[src/rtl/mxn_pkg.sv]
// Shared constants and helpers for the mxn_arb N-to-1 round-robin arbiter.
package mxn_pkg;

  localparam int unsigned DEF_WIDTH = 8;
  localparam int unsigned DEF_N     = 4;

  // Index width for a value range of v; never narrower than one bit.
  function automatic int unsigned clog2_min1(input int unsigned v);
    int unsigned r;
    for (r = 0; (32'd1 << r) < v; r++) begin
    end
    return (r == 0) ? 1 : r;
  endfunction

  // Low bit of channel k in a flattened bus of w-bit channels.
  function automatic int unsigned ch_lo(input int unsigned k, input int unsigned w);
    return k * w;
  endfunction

endpackage

[src/rtl/mxn_rr_pick.sv]
// Circular find-first: first set bit of v searching ptr, ptr+1, ..., N-1, 0, ..., ptr-1.
module mxn_rr_pick
  import mxn_pkg::*;
#(
  parameter int unsigned N    = DEF_N,
  parameter int unsigned SELW = clog2_min1(N)
) (
  input  logic [N-1:0]    v,
  input  logic [SELW-1:0] ptr,
  output logic            found,
  output logic [SELW-1:0] idx
);

  // One extra bit so ptr + offset never overflows before the wrap subtract.
  localparam logic [SELW:0] NV = (SELW+1)'(N);

  logic [SELW:0]   sum;
  logic [SELW-1:0] cand;

  always_comb begin
    found = 1'b0;
    idx   = '0;
    sum   = '0;
    cand  = '0;
    for (int unsigned i = 0; i < N; i++) begin
      sum = {1'b0, ptr} + (SELW+1)'(i);
      if (sum >= NV) sum = sum - NV;
      cand = sum[SELW-1:0];
      if (!found && v[cand]) begin
        found = 1'b1;
        idx   = cand;
      end
    end
  end

endmodule

[src/rtl/mxn_arb.sv]
// N-to-1 round-robin arbiter with a registered output word.
// Optional MXN_FIXED_MODE_EN adds mode/sel ports for a fixed-channel override.
module mxn_arb
  import mxn_pkg::*;
#(
  parameter  int unsigned WIDTH = DEF_WIDTH,
  parameter  int unsigned N     = DEF_N,
  localparam int unsigned SELW  = clog2_min1(N)
) (
  input  logic                 clk,
  input  logic                 reset,
  input  logic [N*WIDTH-1:0]   d_in,
  input  logic [N-1:0]         v_in,
  output logic [N-1:0]         r_in,
  output logic [WIDTH-1:0]     y,
  output logic                 y_valid,
  input  logic                 y_ready,
`ifdef MXN_FIXED_MODE_EN
  input  logic                 mode,
  input  logic [SELW-1:0]      sel,
`endif
  output logic [SELW-1:0]      grant
);

  localparam logic [SELW-1:0] LAST = SELW'(N - 1);

  logic [SELW-1:0]  ptr;
  logic             load_en;
  logic             rr_found;
  logic [SELW-1:0]  rr_idx;
  logic             win_found;
  logic [SELW-1:0]  win_idx;
  logic             ptr_hold;
  logic [WIDTH-1:0] win_data;

  assign load_en = !y_valid || y_ready;

  mxn_rr_pick #(.N(N), .SELW(SELW)) u_pick (
    .v     (v_in),
    .ptr   (ptr),
    .found (rr_found),
    .idx   (rr_idx)
  );

`ifdef MXN_FIXED_MODE_EN
  // Fixed mode serves only sel; an out-of-range sel means no winner.
  logic sel_ok;
  assign sel_ok = (32'(sel) < N);

  always_comb begin
    if (mode) begin
      win_found = sel_ok && v_in[sel];
      win_idx   = sel;
    end else begin
      win_found = rr_found;
      win_idx   = rr_idx;
    end
  end

  assign ptr_hold = mode;
`else
  assign win_found = rr_found;
  assign win_idx   = rr_idx;
  assign ptr_hold  = 1'b0;
`endif

  always_comb begin
    r_in = '0;
    if (!reset && load_en && win_found) r_in = N'(1) << win_idx;
  end

  always_comb begin
    win_data = '0;
    for (int unsigned k = 0; k < N; k++) begin
      if (win_idx == SELW'(k)) win_data = d_in[ch_lo(k, WIDTH) +: WIDTH];
    end
  end

  always_ff @(posedge clk) begin
    if (reset) begin
      y       <= '0;
      y_valid <= 1'b0;
      grant   <= '0;
      ptr     <= '0;
    end else if (load_en) begin
      if (win_found) begin
        y       <= win_data;
        y_valid <= 1'b1;
        grant   <= win_idx;
        if (!ptr_hold) ptr <= (win_idx == LAST) ? '0 : win_idx + SELW'(1);
      end else begin
        y_valid <= 1'b0;
      end
    end
  end

endmodule

[config.mk]
export PLATFORM = asap7
export DESIGN_NAME = mxn_arb
export DESIGN_NICKNAME = d
export VERILOG_FILES = /design/src/rtl/mxn_pkg.sv /design/src/rtl/mxn_rr_pick.sv /design/src/rtl/mxn_arb.sv
export SDC_FILE = /design/constraint.sdc
export NUM_CORES = 1
export LEC_CHECK = 0
export BUFFER_PORTS_ARGS = -buffer_cell BUFx4_ASAP7_75t_R
export CELL_PAD_IN_SITES_DETAIL_PLACEMENT = 1
export CELL_PAD_IN_SITES_GLOBAL_PLACEMENT = 1
export CORE_MARGIN = 1.5
export CORE_UTILIZATION = 30
export CORNER = WC
export CTS_CLUSTER_DIAMETER = 8
export DETAILED_ROUTE_END_ITERATION = 8
export PLACE_DENSITY = 0.7
export SKIP_LAST_GASP = 1
export SYNTH_ARGS = -nofsm -noshare
export SYNTH_HDL_FRONTEND = slang
export SYNTH_HIERARCHICAL = 1
export SYNTH_MINIMUM_KEEP_SIZE = 0
export SYNTH_SLANG_ARGS = --single-unit
[constraint.sdc]
# times in ps, capacitances in fF
create_clock -name clk -period 550 [get_ports clk]
set_input_delay 0 -clock clk [delete_from_list [all_inputs] [get_ports clk]]
set_output_delay 0 -clock clk [all_outputs]
set_load 10 [all_outputs]
# [After elaboration in Yosys (flattened, before gate mapping)]
# Cells that the tools add are included.
[totals] out_inout_bits=15 input_bits=39 elab_cells=64 ff_bits=13
[classes] reduce_logical=13 eq_ne=3 magnitude_cmp=8 addsub=8 n_mux=27 n_shift=1
[ops] operator="$mux 8" n=4
[ops] operator="$mux 2" n=9
[ops] operator="$lt 2x3->1 const B" n=4
[ops] operator="$ge 3x3->1 const B" n=3
[ops] operator="$mux 1" n=9
[ops] operator="$bmux 1 s2" n=4
[ops] operator="$sub 2x1->2 const B" n=4
[ops] operator="$add 2x2->3 const B" n=2
[ops] operator="$logic_and 1x1->1" n=5
[ops] operator="$logic_not 1->1" n=5
[ops] operator="$eq 2x2->1 const B" n=2
[ops] operator="$mux 4" n=1
[ops] operator="$shl 1x2->4 const A" n=1
[ops] operator="$add 2x1->3 const B" n=1
[ops] operator="$ge 2x3->1 const B" n=1
[ops] operator="$add 2x1->2 const B" n=1
[ops] operator="$eq 2x1->1 const B" n=1
[ops] operator="$logic_not 2->1" n=1
[ops] operator="$reduce_and 2->1" n=1
[ops] operator="$logic_or 1x1->1" n=1

# [Longest topological paths before layout]
# Gate-level depths: netlist (run 1).
[logic_depth] word_depth=19 depth_mapped=11 depth_no_buf=9

# [Modules after synthesis]
# Netlist (run 1), hierarchy kept.
[by_module_without_submodules] module="mxn_arb" area_per_inst_um2=14.420 n_inst=1 seq_area_each_um2=3.791 cells_each=131
[by_module_without_submodules] module="mxn_rr_pick" area_per_inst_um2=1.254 n_inst=1 seq_area_each_um2=0.000 cells_each=14

# [Worst setup path after synthesis (run 1)]
# No wires, ideal clock.
[synth_timing] kind="flip-flop to flip-flop" startpoint="reg ptr[0]" endpoint="reg y[1]" n_path_buf=1 path_stages_with_launch=11 period_less_slack_ps=491.4 path_slack_ps=58.6 arrival_ps=461.4 setup_time_ps=30.0 required_ps=520.0 path_cell_list="DFFHQNx1 > INVx1 > INVx2 > OR3x1 > OA211x2 > AOI21x1 > BUFx4f > NAND2x1 > OA211x2 > OR4x1 > NAND2x2"
[synth_via] elab_chain_cells=19 elab_cells_between_ends=46 cone_classes="7 x add/sub; 4 x order compare; 3 x eq/ne; 24 x mux; 8 x reduce/logical"
[synth_lines] item="start, declared" line="mxn_arb.sv:27" rtl="logic [SELW-1:0] ptr;"
[synth_lines] item="start signal, assigned" line="mxn_arb.sv:90" rtl="if (!ptr_hold) ptr <= (win_idx == LAST) ? '0 : win_idx + SELW'(1);"
[synth_lines] item="branches (longest 13 deep; another with $add 2x1->3)"
[synth_lines] item="$mux 2 *" line="mxn_rr_pick.sv:29" rtl="if (!found && v[cand]) begin"
[synth_lines] item="via rr_idx[1]" line="mxn_arb.sv:30" rtl="logic [SELW-1:0] rr_idx;"
[synth_lines] item="$logic_not 2->1" line="mxn_arb.sv:75" rtl="if (win_idx == SELW'(k)) win_data = d_in[ch_lo(k, WIDTH) +: WIDTH];"
[synth_lines] item="$mux 8 (3 in series)" line="mxn_arb.sv:75"
[synth_lines] item="$mux 8 *" line="mxn_arb.sv:75"
[synth_lines] item="end signal, assigned" line="mxn_arb.sv:87" rtl="y <= win_data;"
[synth_lines] item="end, declared" line="mxn_arb.sv:15" rtl="output logic [WIDTH-1:0] y,"
# Mark *: on every way through the listed nets, which the timed path passes. The select of a mux whose other input is x is not followed.
# A chain may end at the register's enable or synchronous reset.

# [Worst setup path after layout (run 1)]
[layout_timing] startpoint="reg ptr[0]" endpoint="reg y[7]"
# Same word-level chain as after synthesis.

==> results.ini, run 1 <==
[run_status]
status=complete, no violations

[place]
place.port_buffers=53
dp_slack_ps=23.3
gp_congestion=0.485
placed_cell_area_um2=21.1
dp_hpwl_um=337

[timing]
rsz0062_at_grt=false
fin_crit_sh_pct=95.9
min_period_ps=527
fmax_mhz=1900
slew_viol_final=0
setup_viol=0
finalSetupTns_ps=0
hold_viol=0
setup_ws_ps=22.7
tightest_slew_ps=150
slew_headroom_pct=53.2
clock_skew_ps=5.10

[drt]
ant_nets=0
wl_per_cell_um=1.66
viasPerCell=5.61
num_vias=1368
drt_iter0_markers=19
first_pass_iters=2
drc=0
wl_um=404

[clock_network]
root_buffer=BUFx2
clkSinkCount=13
cts.htree.levels=1
clk_latency_ps=62
clkTransAtPathRegs_ps=40
ctsResizeCount=0
cts_tree=built
cts_buffers=3
clockBufferDepth=2

[global_route]
grt_overflow_total=0
grt_max_degree=20
track_usage_pct=5.01
grt_pass1_wl_um=646
grt_pass1_vias=1404

[logic_synthesis]
yosysWarningCount=33
avgSynthCellArea_um2=0.108
synth_top_cell_by_area=DFFHQNx1
synth_cell_types=25
synth_nets=184
postSynthCellCount=145
ys_seq_area_share_pct=24.2
synth_top_area_share_pct=24.2
synth-seq-cells=13
synth_area_um2=15.7
synth.area.top_cells=DFFHQNx1, OA211x2, NAND2x1, INVx1, OAI21x1

[layout]
layout.nets=232
final_layout_size_suffix_gt1_share_pct=50.0
nFillCells=357
layout_common_cells=BUFx4, INVx1, OA211x2, NAND2x1, DFFHQNx1
antennaDiodeCount=0
finish.utilization_pct=42.9
syn2layout_area_growth_pct=38.1
mostFrequentLayoutCell=BUFx4
final_area_um2=21.7

[pwr]
power_density_mw_per_mm2=4470
ir_drop_mv=0.956
power_uw=96.8
p_leak_nw=259

[die]
pin_count=54
start_util_pct=31.1
rows=26
die-area_um2=105
die_w_um=10.2
die-height_um=10.2
core_area_um2=50.4

[critical_path]
r2r_start=ptr[0]
crit_type=register to register
reg2reg_to=y[7]
critPathLaunchType=register
rrSetupSlack_ps=23
cp.required_ps=592
cp-end-kind=register
worstRegToRegCells=10
cp_max_fo=19
arrival_ps=569

[worst_hold_path]
min_to=y_valid
hold_path.class=input port to register
hold_start=y_ready
holdPathStages=4

[job]
cap_violations=0

synthesized netlist by cell type (all sizes together):
library cell and n:
INV 37, NAND2 24, OA211 24, BUF 15, DFFHQN 13, OAI21 7, OR4 6, OR3 5
AND3 3, AOI21 3, NOR2 2, OA21 2, AND2 1, AO21 1, AO32 1, XNOR2 1
critical path: stages (launching register included):
cell and delay (ps):
DFFHQNx1 81, INVx1 32, INVx2 22, OR3x1 45
OA211x2 58, AOI21x1 48, BUFx6f 55, NAND2x1 18
OA211x2 52, OR4x1 69, NAND2x2 22
sequential cells by signal, indices dropped and copies added, names as in the netlist:
name	cells
ptr	2
y	8
y_valid	1
grant	2
cells by family after synthesis:
kind of cell	count (synthesis)	share of synthesized area, %
compound gates	38	27.9
xor+xnor	1	1.02
buf+inv	52	22.0
flops	13	24.2
simple gates	41	24.9
routing by layer:
layer	wire length [um]	up-vias	global-route usage, %
M1	-	560	-
M2	148	701	10.1
M3	178	73	9.08
M4	29	34	1.63
M5	48	0	3.88
M6	0	0	0
M7	0	-	0
power breakdown:
group / total, mW / leakage [nW] / internal, mW / switching (mW)
clock network: 0.0131 / 3.77 / 0.00574 / 0.00739
registers: 0.0278 / 37.4 / 0.0266 / 0.00122
logic: 0.0558 / 218 / 0.0252 / 0.0304
total: 0.0968 / 259 / 0.0575 / 0.0390
cell type report:
cell class              count  area (um^2)  area share (%)
flip-flops and latches     13         3.79            17.5
clock buffers               4        0.292            1.35
well taps                  52         1.52            7.00
inverters                  37         1.69            7.81
multi-input cells          80         8.44            39.0
repair buffers             58         5.92            27.3
worst max path at each step:
stage	from	depth (start not counted)	slack [ps]	to
after floorplan	ptr[0]	10	59	y[1]
after global placement	ptr[0]	10	36	y[1]
after detailed placement	ptr[0]	10	23	y[1]
after CTS	ptr[0]	10	24	y[1]
after global routing	ptr[0]	10	6	y[1]
final	ptr[0]	10	23	y[7]
through the flow:
stage / cells / hold WS (ps)
2_1_floorplan: 145 / 25.5
3_3_place_gp: 237 / 39.3
3_5_place_dp: 237 / 39.7
4_1_cts: 244 / 11.0
5_1_grt: 244 / 10.5
6_report: 244 / 11.3
what timing repair did:
| item | in CTS | in global routing |
|---|---|---|
| endpoints found under the hold margin | 6 | 0 |
| setup buffers | 0 | 0 |
| hold buffers | 3 | 0 |
(Power assumes the default switching activity.)
==> run 2, diff against run 1 <==
--- a/config.mk
+++ b/config.mk
@@ -13,10 +13,8 @@
 export CORNER = WC
 export CTS_CLUSTER_DIAMETER = 8
 export DETAILED_ROUTE_END_ITERATION = 8
-export PLACE_DENSITY = 0.7
+export PLACE_DENSITY = 0.64
 export SKIP_LAST_GASP = 1
 export SYNTH_ARGS = -nofsm -noshare
 export SYNTH_HDL_FRONTEND = slang
-export SYNTH_HIERARCHICAL = 1
-export SYNTH_MINIMUM_KEEP_SIZE = 0
 export SYNTH_SLANG_ARGS = --single-unit
==> run 2 against run 1 <==
Combinational power is 18% higher. Sequential power is 3% higher. Total power is 11% higher. Clock skew is 0.78 ps lower. Synthesized area is 37% higher. Count of clock-buffer cells in the layout stayed put. Global-route usage hardly changed. First-iteration DRC count grew to 2.5 times the previous value. Critical endpoint is now r_in[3]. Highest routed layer unchanged.
==> results.ini, run 2 <==
[layout]
layout.nets=253
layout_common_cells=BUFx4, OA31x2, AND2x2, OA211x2, INVx1
final-seq-area_um2=3.79
regMostFlops=y
nFillCells=436
syn2layout_area_growth_pct=29.7
antennaDiodeCount=0
mostFrequentLayoutCell=BUFx4
multi_input_area_um2=15.3
largest_reg_flops=8
top_regs=y: 8 flops, grant: 2 flops, ptr: 2 flops
final_layout_size_suffix_gt1_share_pct=69.5

[place]
dp_slack_ps=94.8
place.port_buffers=53
gp_congestion=0.512
dp_hpwl_um=460

[critical_path]
worstSetupStartpoint=ptr[1]
critPathLaunchType=register
arrival_ps=525
crit_type=register to output port
cp.required_ps=550
cp_max_fo=11
r2r_start=ptr[0]
worstRegToRegCells=5
rrSetupSlack_ps=107
reg2reg_to=y[7]
cp-end-kind=output port

[logic_synthesis]
avgSynthCellArea_um2=0.130
async_reset_ff_share_pct=0
yosysMostFrequentCell=OA31x2
synth_top_area_share_pct=20.3
synth_nets=204
synthFlopType=DFFHQNx1
synth_top_cell_by_area=OA31x2
synth.area.top_cells=OA31x2, DFFHQNx1, OA211x2, AND2x2, OA21x2
postSynthCellCount=165
synth-seq-cells=13
yosysWarningCount=1
yosys-top-cells-count=OA31x2, AND2x2, OA211x2, INVx1, OA21x2
synth_area_um2=21.5
synth_cell_types=28
ys_seq_area_share_pct=17.6

[drt]
wl_um=564
wl_per_cell_um=2.07
ant_nets=0
num_vias=1789
drc=0
first_pass_iters=2
viasPerCell=6.55
drt_iter0_markers=48

[global_route]
grt_use_m2_pct=10.3
grt_max_degree=16
top_usage_layer=M2
use_m4_pct=2.21
grt_pass1_vias=1746
grt_pass1_wl_um=870
track_usage_pct=5.04
m3_usage_pct=10.3
grt_overflow_total=0

[worst_hold_path]
hold_start=reset
min_to=grant[0]
holdPathStages=4
hold_path.class=input port to register

[timing]
setup_ws_ps=25.4
hold_viol=0
tightest_slew_ps=193
rsz0062_at_grt=false
min_period_ps=525
slew_viol_final=0
fin_crit_sh_pct=95.4
clock_skew_ps=4.31
finalSetupTns_ps=0
setup_viol=0
slew_headroom_pct=39.7
fmax_mhz=1910
finalHoldWorstSlack_ps=2.13

[clock_network]
cts_tree=built
clkSinkCount=13
clk_latency_ps=62
root_buffer=BUFx2
clockBufferDepth=2
cts.htree.levels=1
postCtsSetupRepairBufs=0
cts_buffers=3
clkTransAtPathRegs_ps=40

[die]
start_util_pct=31.5
core_area_um2=68.2
die_w_um=11.5
rows=30
die-height_um=11.5
pin_count=54
die-area_um2=131

[job]
cap_violations=0

[pwr]
power_density_mw_per_mm2=3860
p_leak_nw=315
ir_drop_mv=0.755

[run_status]
status=complete, no violations

## run 2: cell types whose count changed after synthesis, moves of 4 or more
cell,previous run,this run
OA211x2,24,18
NAND2x2,4,0
INVx1,35,17
OR3x1,5,1
AND2x2,1,18
OA21x2,2,14
NAND2x1,20,2
OR4x1,6,10
BUFx6f,1,5
OAI21x1,7,2
AO221x1,0,9
OA31x2,0,20
AND3x2,0,6
## run 2: cell type report
class,count,area share (%)
clock buffer,4,1.05
inverter,20,3.29
multi-input combinational,117,54.8
sequential,13,13.6
tap,60,6.27
timing repair buffer,59,21.0
## run 2: cell families (layout without fill, tap and decap cells)
logic type      Yosys count  after routing  synth area share (%)
buf+inv                  35             83                  11.3
xor+xnor                  1              1                 0.814
compound gates           72             72                  50.9
flops                    13             13                  17.6
simple gates             44             44                  19.4
## run 2: through the flow
stage / std cells / util [%] / total power, mW / cell area, um^2
final: 273 / 40.9 / 0.108 / 27.9
after global routing: 273 / 40.9 / 0.111 / 27.9
after CTS: 273 / 40.9 / 0.109 / 27.9
after detailed placement: 266 / 40.1 / 0.0955 / 27.4
after global placement: 266 / 40.1 / 0.0953 / 27.4
after floorplan: 165 / - / 0.0822 / 21.5
## run 2: worst max path at each step
stage | end | slack, ps
2_1_floorplan | r_in[1] | 155
3_3_place_gp | r_in[3] | 103
3_5_place_dp | r_in[3] | 95
4_1_cts | r_in[3] | 17
5_1_grt | r_in[3] | 3
6_report | r_in[3] | 25
## run 2: worst max-delay path, cell delays in order (launching register included)
cell	delay, ps
DFFHQNx1	104
AND2x2	62
OA21x2	48
AOI211x1	91
BUFx2	64
AND3x1	38
BUFx4	53
## run 2: metal layers
metal	routed length [um]	up-vias
M7	0	-
M6	0	0
M5	35	0
M4	39	34
M3	270	89
M2	219	946
M1	-	720
## run 2: report_power, final
group	switching, mW	leakage [nW]	internal, mW	total, mW
Combinational	0.0350	274	0.0303	0.0656
Sequential	0.00203	37.6	0.0267	0.0287
Clock	0.00756	3.77	0.00574	0.0133
Total	0.0446	315	0.0627	0.108
## run 2: timing repair
action | in CTS | in global routing
resized for setup | 0 | 0
hold buffers | 3 | 0
endpoints found under the hold margin | 2 | 0
endpoints found under the setup margin | 0 | 0
==> run 3, diff against run 2 <==
--- a/config.mk
+++ b/config.mk
@@ -14,6 +14,7 @@
 export CTS_CLUSTER_DIAMETER = 8
 export DETAILED_ROUTE_END_ITERATION = 8
 export PLACE_DENSITY = 0.64
+export RECOVER_POWER = 50
 export SKIP_LAST_GASP = 1
 export SYNTH_ARGS = -nofsm -noshare
 export SYNTH_HDL_FRONTEND = slang
==> run 3 against run 2 <==
Worst hold slack about the same. Final area down 1.1%. Final cell count unchanged. Register-to-register slack about the same. Sequential cell count unchanged. Worst setup slack better by 0.24 ps. Die area unchanged. Sequential power about the same. Largest cell class unchanged. Largest power group unchanged.
==> results.ini, run 3 (synthesis gave the netlist of run 2 again) <==
[die]
die-area_um2=131
rows=30
die-height_um=11.5
core_area_um2=68.2
die_w_um=11.5
pin_count=54
start_util_pct=31.5

[drt]
drc=0
wl_m3_um=271
first_pass_iters=2
m4_length_um=37
m2Wirelength_um=222
top_layer=M5
drt_iter0_markers=48
viasPerCell=6.54
ant_nets=0
wl_per_cell_um=2.07
num_vias=1786
wl_um=566

[pwr]
pwr-share-clk_pct=12.6
ir_drop_mv=0.748
p_sw_uw=44.6
p_leak_nw=303
power.internal_uw=61.1
p_seq_share_pct=27.1
power_density_mw_per_mm2=3840
pwr-share-comb_pct=60.3
swShare_pct=42.1

[layout]
top_regs=y: 8 flops, grant: 2 flops, ptr: 2 flops
antennaDiodeCount=0
regMostFlops=y
layout.nets=253
final_area_um2=27.6
largest_reg_flops=8
final_layout_size_suffix_gt1_share_pct=69.5
layout_common_cells=BUFx4, BUFx2, OA31x2, AND2x2, OA211x2
syn2layout_area_growth_pct=28.2
mostFrequentLayoutCell=BUFx4

[timing]
fin_crit_sh_pct=95.3
finalSetupTns_ps=0
setup_viol=0
min_period_ps=524
clock_skew_ps=4.30
slew_viol_final=0
slew_headroom_pct=39.7
hold_viol=0
tightest_slew_ps=193
rsz0062_at_grt=false
fmax_mhz=1910
setup_ws_ps=25.6

[worst_hold_path]
hold_path.class=input port to register

[critical_path]
cpPeakStageDelay_ps=104
worstRegToRegCells=5
reg2reg_to=y[7]
crit_type=register to output port
worstSetupStartpoint=ptr[1]
cp.required_ps=550
r2r_start=ptr[0]
cp-end-kind=output port
rrSetupSlack_ps=107
crit_end=r_in[3]
cpMaxStageDelayCell=DFFHQNx1
arrival_ps=524
critPathLaunchType=register
crit_chain=AND2x2, OA21x2, AOI211x1, BUFx2, AND3x1, BUFx4
cp_max_fo=11

[clock_network]
clk_latency_ps=62
cts.htree.levels=1
clkSinkCount=13
clockBufferDepth=2
cts_tree=built
ctsResizeCount=0
holdBufCountCts=3
postCtsSetupRepairBufs=0
clkTransAtPathRegs_ps=40
root_buffer=BUFx2
cts_buffers=3

[place]
dp_slack_ps=94.8
place.port_buffers=53
gp_congestion=0.512
placed_cell_area_um2=27.4
dp_hpwl_um=460

[global_route]
grt_overflow_total=0
track_usage_pct=5.04
grt_pass1_wl_um=870
grt_pass1_vias=1746
grt_max_degree=16

[run_status]
status=complete, no violations

[job]
cap_violations=0

==> run 3: power groups by stage <==
stage | clock (mW) | sequential [mW] | combinational (mW)
after floorplan | 0 | 0.0291 | 0.0531
after global placement | 0 | 0.0296 | 0.0657
after detailed placement | 0 | 0.0297 | 0.0659
after CTS | 0.0137 | 0.0288 | 0.0663
after global routing | 0.0142 | 0.0290 | 0.0666
final | 0.0133 | 0.0287 | 0.0639
==> run 3: stage by stage <==
stage               total power, mW  instances  hold WS (ps)  util, %
floorplan                    0.0822        165         -8.68        -
global placement             0.0953        266          29.6     40.1
detailed placement           0.0955        266          29.5     40.1
CTS                           0.109        273         0.701     40.9
global route                  0.110        273          1.91     40.4
finish                        0.106        273          2.13     40.4
==> run 3: worst min-delay path by stage <==
| stage | from | endpoint | slack (ps) | cells after the start |
|---|---|---|---|---|
| final | reset | grant[0] | 2 | 4 |
| after global routing | reset | grant[0] | 2 | 4 |
| after CTS | reset | grant[0] | 0.7 | 4 |
| after detailed placement | reset | grant[0] | 30 | 2 |
| after global placement | reset | grant[0] | 30 | 2 |
| after floorplan | reset | grant[0] | -9 | 1 |
==> run 3: critical path: cells and delay by family, from the launching register on <==
family                 cells  cell delay [ps]
AO/OA/AOI/OAI              2              138
AND/OR/NAND/NOR            2               99
buffers and inverters      2              117
flip-flops                 1              104
==> run 3: cell type report <==
cell class | instances | area, um^2
Timing Repair Buffer | 59 | 5.53
Inverter | 20 | 0.919
Clock buffer | 4 | 0.292
Sequential cell | 13 | 3.79
Fill cell | 437 | 40.7
Multi-Input combinational cell | 117 | 15.3
Tap cell | 60 | 1.75
==> run 3: layer usage <==
metal / GRT usage [%] / up-vias
M1: - / 720
M2: 10.3 / 943
M3: 10.3 / 89
M4: 2.21 / 34
M5: 1.66 / 0
M6: 0 / 0
M7: 0 / -
